File: src/rtl/udp_tx_packetizer_pkg.sv
// Shared types and constants for the UDP TX packetizer.
package udp_tx_packetizer_pkg;

  localparam int SEQ_W        = 16;
  localparam int RECORD_BYTES = 4;
  localparam int HDR_BYTES    = 2;
  localparam int IDX_W        = $clog2(RECORD_BYTES);

  typedef enum logic [2:0] {
    ST_IDLE,
    ST_HDR_HI,
    ST_HDR_LO,
    ST_BODY,
    ST_HOLD,
    ST_LAST
  } state_e;

endpackage

File: src/rtl/udp_tx_packetizer_flush_timer.sv
// Idle timer for the record-boundary flush: clear on load, count while
// enabled, saturate instead of wrapping, flag expiry at TIMEOUT-1.
module udp_flush_timer #(
  parameter int TIMEOUT = 1000
) (
  input  logic clk_i,
  input  logic rst_i,
  input  logic clr_i,
  input  logic en_i,
  output logic expired_o
);

  localparam int W = $clog2(TIMEOUT + 1);

  logic [W-1:0] cnt_q, cnt_d;

  // Next count: clear wins, then saturating increment.
  always_comb begin
    cnt_d = cnt_q;
    if (clr_i)
      cnt_d = '0;
    else if (en_i && (cnt_q != W'(TIMEOUT)))
      cnt_d = cnt_q + 1'b1;
  end

  // Counter register.
  always_ff @(posedge clk_i) begin
    if (rst_i) cnt_q <= '0;
    else       cnt_q <= cnt_d;
  end

  assign expired_o = (cnt_q >= W'(TIMEOUT - 1));

endmodule

File: src/rtl/udp_tx_packetizer.sv
// Frames 4-byte records from an FWFT FIFO into UDP payloads:
// 16-bit big-endian sequence number followed by 1..MAX_RECORDS records.
// The last byte of each record is parked in a holding register so the
// packet can be closed (tlast) on it without ever splitting a record.
module udp_tx_packetizer
  import udp_tx_packetizer_pkg::*;
#(
  parameter int MAX_RECORDS   = 64,
  parameter int FLUSH_TIMEOUT = 1000
) (
  input  logic             clk,
  input  logic             rst,
  input  logic [7:0]       s_fifo_tdata,
  input  logic             s_fifo_tvalid,
  output logic             s_fifo_tready,
  output logic [7:0]       m_axis_tdata,
  output logic             m_axis_tvalid,
  output logic             m_axis_tlast,
  input  logic             m_axis_tready,
  output logic [SEQ_W-1:0] seq_num,
  output logic             timeout_flush
);

  state_e           state_q;
  logic [SEQ_W-1:0] seq_q;
  logic [7:0]       cnt_q;
  logic [IDX_W-1:0] idx_q;
  logic [7:0]       held_q;
  logic             commit_q;
  logic             tflush_q;

  logic last_byte, cnt_full, m_xfer, s_pop, hold_idle, tmr_clr, tmr_exp;

  assign last_byte = (idx_q == IDX_W'(RECORD_BYTES - 1));
  assign cnt_full  = (cnt_q == 8'(MAX_RECORDS));
  assign m_xfer    = m_axis_tvalid && m_axis_tready;
  assign s_pop     = s_fifo_tvalid && s_fifo_tready;
  // Waiting at a record boundary with nothing to send: only then does the timer run.
  assign hold_idle = (state_q == ST_HOLD) && !cnt_full && !s_fifo_tvalid && !commit_q;
  assign tmr_clr   = (state_q == ST_BODY) && last_byte && s_pop;

  udp_flush_timer #(.TIMEOUT(FLUSH_TIMEOUT)) u_timer (
    .clk_i    (clk),
    .rst_i    (rst),
    .clr_i    (tmr_clr),
    .en_i     (hold_idle),
    .expired_o(tmr_exp)
  );

  // Output decode; tvalid is built only from state and FIFO valid, never tready.
  always_comb begin
    m_axis_tdata  = '0;
    m_axis_tvalid = 1'b0;
    m_axis_tlast  = 1'b0;
    s_fifo_tready = 1'b0;
    case (state_q)
      ST_HDR_HI: begin
        m_axis_tdata  = seq_q[15:8];
        m_axis_tvalid = 1'b1;
      end
      ST_HDR_LO: begin
        m_axis_tdata  = seq_q[7:0];
        m_axis_tvalid = 1'b1;
      end
      ST_BODY: begin
        if (!last_byte) begin
          m_axis_tdata  = s_fifo_tdata;
          m_axis_tvalid = s_fifo_tvalid;
          s_fifo_tready = m_axis_tready;
        end else begin
          s_fifo_tready = s_fifo_tvalid;
        end
      end
      ST_HOLD: begin
        if (!cnt_full) begin
          m_axis_tdata  = held_q;
          m_axis_tvalid = s_fifo_tvalid || commit_q;
        end
      end
      ST_LAST: begin
        m_axis_tdata  = held_q;
        m_axis_tvalid = 1'b1;
        m_axis_tlast  = 1'b1;
      end
      default: ;
    endcase
  end

  // Packet FSM with sequence, record count, byte index and held byte.
  always_ff @(posedge clk) begin
    if (rst) begin
      state_q  <= ST_IDLE;
      seq_q    <= '0;
      cnt_q    <= '0;
      idx_q    <= '0;
      held_q   <= '0;
      commit_q <= 1'b0;
      tflush_q <= 1'b0;
    end else begin
      tflush_q <= 1'b0;
      case (state_q)
        ST_IDLE:   if (s_fifo_tvalid) state_q <= ST_HDR_HI;
        ST_HDR_HI: if (m_xfer) state_q <= ST_HDR_LO;
        ST_HDR_LO: if (m_xfer) begin
          state_q <= ST_BODY;
          idx_q   <= '0;
        end
        ST_BODY: if (s_pop) begin
          if (last_byte) begin
            held_q  <= s_fifo_tdata;
            cnt_q   <= cnt_q + 8'd1;
            idx_q   <= '0;
            state_q <= ST_HOLD;
          end else begin
            idx_q <= idx_q + 1'b1;
          end
        end
        ST_HOLD: begin
          if (cnt_full) begin
            state_q <= ST_LAST;
          end else if (m_xfer) begin
            commit_q <= 1'b0;
            idx_q    <= '0;
            state_q  <= ST_BODY;
          end else if (m_axis_tvalid) begin
            // Held byte offered as a continuation: keep offering it until taken.
            commit_q <= 1'b1;
          end else if (tmr_exp) begin
            state_q  <= ST_LAST;
            tflush_q <= 1'b1;
          end
        end
        ST_LAST: if (m_xfer) begin
          seq_q   <= seq_q + 16'd1;
          cnt_q   <= '0;
          state_q <= ST_IDLE;
        end
        default: state_q <= ST_IDLE;
      endcase
    end
  end

  assign seq_num       = seq_q;
  assign timeout_flush = tflush_q;

endmodule

File: config.mk
export PLATFORM = ihp-sg13g2
export DESIGN_NAME = udp_tx_packetizer
export DESIGN_NICKNAME = d
export VERILOG_FILES = /design/src/rtl/udp_tx_packetizer_pkg.sv /design/src/rtl/udp_tx_packetizer_flush_timer.sv /design/src/rtl/udp_tx_packetizer.sv
export SDC_FILE = /design/constraint.sdc
export NUM_CORES = 1
export LEC_CHECK = 0
export ABC_AREA = 0
export BUFFER_PORTS_ARGS = -buffer_cell sg13g2_buf_2
export CORE_MARGIN = 20
export CORE_UTILIZATION = 30
export CTS_CLUSTER_SIZE = 8
export DETAILED_ROUTE_END_ITERATION = 6
export HOLD_SLACK_MARGIN = 0.1
export PLACE_DENSITY = 0.55
export SETUP_SLACK_MARGIN = 0.02
export SYNTH_ARGS = -nofsm -noshare
export SYNTH_HDL_FRONTEND = slang
export SYNTH_SLANG_ARGS = --single-unit
export TNS_END_PERCENT = 50
File: constraint.sdc
create_clock -name clk -period 1.6 [get_ports clk]
set_clock_uncertainty 0.2 [all_clocks]
set_input_delay 0.08 -clock clk [delete_from_list [all_inputs] [get_ports clk]]
set_output_delay 0.08 -clock clk [all_outputs]
set_load 0.02 [all_outputs]
==> metrics.txt, run 1 <==
area post-placement=0.00584 mm^2; number of remaining DRC errors=0; clock tree from TritonCTS=done; overall routing resource usage=4.89%; sinks on the clock net=49; clock buffers created by TritonCTS=9; number of nets in the finished design=473; total of endpoints with negative setup slack in the final report=0; maximum clock insertion buffer count=2; Site Rows=33; most common cell after layout, fill and taps aside=sg13g2_nor2_1; CP arrival=1.24 ns; number of max-fanout violations in the final report=0; worst path cell trace=nor4_2, and4_1, o21ai_1, buf_4, a221oi_1, inv_1, buf_8; netlist area before placement=0.00506 mm^2; sequential-to-total area share from yosys stat=47.4%; final cell area excluding filler cells=0.00634 mm^2; overall power after layout=2.65 mW; launching instance or port of the critical path=cnt_q[1]$_SDFFE_PP0P_; achievable frequency=0.657 GHz; H-tree lvl count=3; crit-path max cell delay=0.20 ns; total vias in the final route=2,507; total wire length after detailed routing=9.95 mm; worst hold path depth=2; endpoint with the worst hold slack=idx_q[1]$_SDFFE_PP0P_; core area=0.0162 mm^2; Worst Hold Class=reg2reg; outcome=finished, final reports clean; number of register bits inferred by synthesis=49; Slew Limit Fails=0; initial antenna violation count=0; worst skew pair latency=0.24 ns; kind of start point of the critical path=flop; WL/cell=21.3 um; cell at the slowest stage of the critical path=sg13g2_dfrbpq_2; Max-Slew Margin vs Limit=90.7%; critical path start-end classification=reg2out; count of antenna diodes in the layout=0; Synth Flop Type=sg13g2_dfrbpq_1; count of TritonRoute iterations in the first routing pass=4; synthesis-to-finish area growth=25.3%; Buffers on Ports=39; total gr overflow=0; starting density of the core=31.3%; max-cap violations=0; terminus of the critical flop-to-flop path=state_q[1]$_SDFFE_PP0P_; type of destination of the critical path=primary output; number of tap cells inserted=0; worst-case setup margin in the final layout=0.0783 ns; layout cell share with drive strength beyond 1=15.2%; placer congestion estimate=0.485; cell depth of the worst flop-to-flop path=8; transition time at the pin with the least slew margin=0.233 ns; clock tree root buffer cell=sg13g2_buf_4; vias in the first global route=2,640; setup slack of the worst register-to-register path=0.10 ns; antenna-violating nets left=0; global-route wire length before repair=16.2 mm; post-layout min period=1.52 ns; Synth warnings=1; height of the chip=170 um; maximum number of pins on one net before global-route repair=9; area enclosed by the die boundary=0.0289 mm^2; crit share post-route=95.1%; DP Wirelength=7.70 mm; RSZ-0062 raised after global routing=yes; post-DR vias/cell=5.38; number of failing hold endpoints at the final stage=0; total power per unit cell area=417 mW/mm^2; average cell area after synthesis=15.5 um^2; worst-case vdd ir drop=0.00392 V; top-level I/O count=40; critical path required time=1.32 ns; leading cell types in the layout, fill and taps excluded=57 x sg13g2_nor2_1, 49 x sg13g2_tiehi, 45 x sg13g2_dfrbpq_1; pre-CTS setup slack=0.0442 ns; Post-Synthesis Cells=327; Lkg Pwr=633 nW; horizontal die dimension=170 um; number of distinct library cell variants in the gate-level netlist after synthesis=27; Reg clk slew, reported paths=0.05 ns; launching point of the worst reg2reg path=state_q[2]$_SDFFE_PP0P_; Worst Hold Launch=idx_q[1]$_SDFFE_PP0P_; worst-path maximum fanout=8; drt initial violations=85
-- kinds of logic (layout without fill, tap and decap cells) --
family	after synthesis	count (layout)	synth area share (%)
xor+xnor	30	30	8.61
other cells	1	49	0.143
compound gates	53	53	11.3
flops	49	49	47.4
simple gates	161	161	27.2
buf+inv	32	123	4.95
mux	1	1	0.359
-- flip-flops by register name, summed over array words and instances, names as in the netlist --
signal and flops:
seq_num 16, u_timer.cnt_q 10, cnt_q 8, held_q 8
state_q 3, idx_q 2, commit_q 1, timeout_flush 1
-- metrics by stage --
| stage | setup TNS, ns | instances | hold WS [ns] | util [%] |
|---|---|---|---|---|
| finish | 0 | 466 | 0.108 | 39.2 |
| global placement | 0 | 431 | 0.0369 | 36.1 |
| floorplan | 0 | 375 | -0.0142 | - |
| detailed placement | 0 | 431 | 0.0378 | 36.1 |
| global route | -0.239 | 466 | 0.142 | 39.2 |
| CTS | 0 | 460 | 0.111 | 38.6 |
-- Yosys cell counts, types with 4 or more instances --
cell	count	area, um^2
sg13g2_nand2_1	37	269
sg13g2_nand2b_1	4	36.3
sg13g2_xor2_1	19	276
sg13g2_o21ai_1	7	63.5
sg13g2_nor4_1	4	43.5
sg13g2_nand4_1	10	109
sg13g2_xnor2_1	11	160
sg13g2_a221oi_1	11	160
sg13g2_nor2_1	59	428
sg13g2_a22oi_1	10	108
sg13g2_nand3_1	10	90.7
sg13g2_nor2b_1	10	90.7
sg13g2_and2_1	7	63.5
sg13g2_nor3_1	4	36.3
sg13g2_a21o_1	4	50.8
sg13g2_inv_1	17	92.5
sg13g2_buf_1	12	87.1
sg13g2_a21oi_1	21	191
sg13g2_dfrbpq_1	49	2400
sg13g2_or2_1	5	45.4
-- critical path, delay by kind of cell (launching register included) --
kind | cells | cell delay (ns)
AO/OA/AOI/OAI | 2 | 0.22
buffers and inverters | 3 | 0.28
flip-flops | 1 | 0.20
AND/OR/NAND/NOR | 2 | 0.33
-- repair_timing --
action	in CTS	in global routing
pin swaps	2	9
resized for setup	9	11
setup buffers	2	6
endpoints found under the hold margin	31	0
endpoints found under the setup margin	8	26
hold buffers	11	0
-- power by group --
part	switching [mW]	internal, mW
Clock	0.290	0.221
Sequential	0.0190	1.68
Combinational	0.246	0.185
-- final cells by class --
| class | count | area, um^2 |
|---|---|---|
| Clock buffer | 9 | 131 |
| Tie cell | 49 | 356 |
| Sequential cell | 49 | 2410 |
| Inverter | 17 | 92.5 |
| Clock inverter | 7 | 38.1 |
| Fill cell | 1046 | 9820 |
| Multi-Input combinational cell | 245 | 2440 |
| Timing Repair Buffer | 90 | 878 |
-- layer usage --
layer   global-route usage, %  wire length, um  vias up
Metal5                      0                3        -
Metal4                 0.0957              157        2
Metal3                   7.57             4280       30
Metal2                   12.5             5500     1104
Metal1                      -                -     1371
-- worst max-delay path by stage --
| stage | end | cells past startpoint | slack [ns] |
|---|---|---|---|
| final | m_axis_tdata[1] | 7 | 0.08 |
| after floorplan | seq_num[14]$_SDFFE_PP0P_ | 8 | 0.10 |
| after global routing | m_axis_tdata[1] | 7 | -0.05 |
| after CTS | m_axis_tdata[7] | 8 | 0.004 |
| after global placement | state_q[0]$_SDFFE_PP0P_ | 7 | 0.02 |
| after detailed placement | m_axis_tdata[5] | 6 | 0.04 |
Note: power is estimated with default switching activity, not from simulation.
==> run 2: changes to the inputs <==
CORE_ASPECT_RATIO = 1.5   (was not set)
CORE_MARGIN = 22   (was 20)
PLACE_DENSITY = not set   (was 0.55)
==> run 2 against run 1 <==
Against the previous run: die area rose by 5.6%; via count rose by 3.6%; flip-flop and latch count stayed put; clock power rose by 45%; largest cell class unchanged; largest power group unchanged.
==> metrics.txt, run 2 (synthesis gave the netlist of run 1 again) <==
top-level I/O count=40 (unchanged); Site Rows=41 (+24%); vias in the first global route=2,458 (-6.9%); WL/cell=22.7 um (+6.2%); final cell area excluding filler cells=0.00643 mm^2 (+1.3%); setup slack of the worst register-to-register path=0.10 ns (about the same); clock buffers created by TritonCTS=9 (unchanged); number of nets in the finished design=473 (unchanged); CP arrival=1.37 ns (+0.13 ns); Reg clk slew, reported paths=0.03 ns (-0.02 ns); launching instance or port of the critical path=s_fifo_tvalid; synthesis-to-finish area growth=27.0%; number of tap cells inserted=0 (unchanged); number of remaining DRC errors=0 (unchanged); starting density of the core=30.9% (-0.38 points); number of failing hold endpoints at the final stage=0 (unchanged); Max-Slew Margin vs Limit=90.7% (about the same); crit share post-route=96.3% (+1.2 points); worst-path maximum fanout=7 (-1); total vias in the final route=2,596 (+3.6%); max FFs per register=16 (unchanged); post-layout min period=1.54 ns (+0.0188 ns); H-tree lvl count=3 (unchanged); horizontal die dimension=150 um (-12%); total of endpoints with negative setup slack in the final report=0 (unchanged); Worst Hold Class=reg2reg; max-cap violations=0 (unchanged); total wire length after detailed routing=10.6 mm (+6.2%); initial antenna violation count=0 (unchanged); Metal4 wire len=288 um (+83%); count of antenna diodes in the layout=0 (unchanged); overall routing resource usage=4.83% (-0.063 points); launching point of the worst reg2reg path=cnt_q[2]$_SDFFE_PP0P_; Hold Worst Slack=0.105 ns (-0.00334 ns); Lkg Pwr=641 nW (+1.3%); type of destination of the critical path=flop; layout cell share with drive strength beyond 1=16.3% (+1.1 points); DP Wirelength=8.27 mm (+7.4%); maximum clock insertion buffer count=2 (unchanged); area enclosed by the die boundary=0.0305 mm^2 (+5.6%); routed wl Metal3=3.83 mm (-10%); count of TritonRoute iterations in the first routing pass=4 (unchanged); achievable frequency=0.649 GHz (-1.2%); core area=0.0164 mm^2 (+1.2%); worst skew pair latency=0.18 ns (-0.06 ns); maximum number of pins on one net before global-route repair=9 (unchanged); kind of start point of the critical path=input pin; post-DR vias/cell=5.57 (+3.6%); total gr overflow=0 (unchanged); global-route wire length before repair=16.3 mm (+0.53%); clock tree from TritonCTS=done; area post-placement=0.00585 mm^2 (+0.12%); critical path required time=1.43 ns (+0.11 ns); sinks on the clock net=49 (unchanged); Slew Limit Fails=0 (unchanged); highest signal layer in the routed design=Metal4; number of max-fanout violations in the final report=0 (unchanged); drt initial violations=155 (+82%); RSZ-0062 raised after global routing=yes; placer congestion estimate=0.497 (+2.5%); Buffers on Ports=39 (unchanged); Metal2 WL=6.45 mm (+17%); Worst Hold Launch=held_q[2]$_SDFFE_PP0P_; clock tree root buffer cell=sg13g2_buf_8; number of fill cells in the layout=1,075 (+2.8%); height of the chip=203 um (+20%); leading cell types in the layout, fill and taps excluded=55 x sg13g2_nor2_1, 49 x sg13g2_tiehi, 47 x sg13g2_buf_2; antenna-violating nets left=0 (unchanged); worst-case vdd ir drop=0.00664 V (+69%); critical path start-end classification=in2reg; outcome=finished, final reports clean; total power per unit cell area=447 mW/mm^2 (+7.0%); most common cell after layout, fill and taps aside=sg13g2_nor2_1; transition time at the pin with the least slew margin=0.234 ns (+0.000836 ns)
-- run 2: changes by cell type in the layout (fill, tap and decap cells not counted) --
cell | before | now
sg13g2_buf_4 | 13 | 2
sg13g2_nor2b_2 | 2 | 3
sg13g2_buf_2 | 44 | 47
sg13g2_buf_8 | 1 | 10
sg13g2_nor2_2 | 2 | 4
sg13g2_nor2b_1 | 8 | 7
sg13g2_nor2_1 | 57 | 55
sg13g2_inv_2 | 0 | 1
sg13g2_inv_1 | 24 | 23
sg13g2_buf_1 | 30 | 29
-- run 2: what timing repair did --
item,4_1_cts,5_1_grt
hold buffers,11,0
setup buffers,1,6
resized for setup,2,22
hold endpoints to repair,27,0
pin swaps,1,12
setup endpoints to repair,8,33
-- run 2: worst max-delay path, cell delays in order --
cell	delay [ns]
sg13g2_dlygate4sd3_1	0.36
sg13g2_buf_2	0.11
sg13g2_nor2_1	0.09
sg13g2_and4_1	0.18
sg13g2_a221oi_1	0.11
sg13g2_o21ai_1	0.21
sg13g2_nand2_1	0.09
sg13g2_a221oi_1	0.14
-- run 2: power breakdown --
part | internal [mW] | switching (mW)
Combinational | 0.175 | 0.247
Sequential | 1.69 | 0.0152
Clock | 0.427 | 0.313
Total | 2.29 | 0.576
-- run 2: through the flow --
stage	utilization (%)	power, mW	worst slack (ns)	setup TNS [ns]	std cells
after CTS	38.5	2.85	0.0279	0	460
after global routing	39.3	2.98	-0.0380	-0.0945	466
after global placement	35.7	2.08	0.105	0	432
after floorplan	-	1.99	0.100	0	375
final	39.3	2.87	0.0595	0	466
after detailed placement	35.7	2.08	0.0384	0	432
-- run 2: final cells by class --
class | instances | area, um^2 | share of cell area, %
Multi-Input combinational cell | 245 | 2450 | 38.1
Sequential cell | 49 | 2410 | 37.5
Timing Repair Buffer | 90 | 869 | 13.5
Tie cell | 49 | 356 | 5.53
Clock buffer | 9 | 212 | 3.30
Inverter | 17 | 94.3 | 1.47
Clock inverter | 7 | 38.1 | 0.593
-- run 2: worst paths after layout --
check	to	cells after the start
worst max-delay path	state_q[1]$_SDFFE_PP0P_	8
worst min-delay path	held_q[2]$_SDFFE_PP0P_	2
worst max register to register	state_q[2]$_SDFFE_PP0P_	7
worst min register to register	held_q[2]$_SDFFE_PP0P_	2
-- run 2: metal layers --
metal / track usage (%) / vias up
Metal3: 6.13 / 52
Metal4: 0.104 / 0
Metal2: 13.9 / 1170
Metal1: - / 1374
Metal5: 0 / -
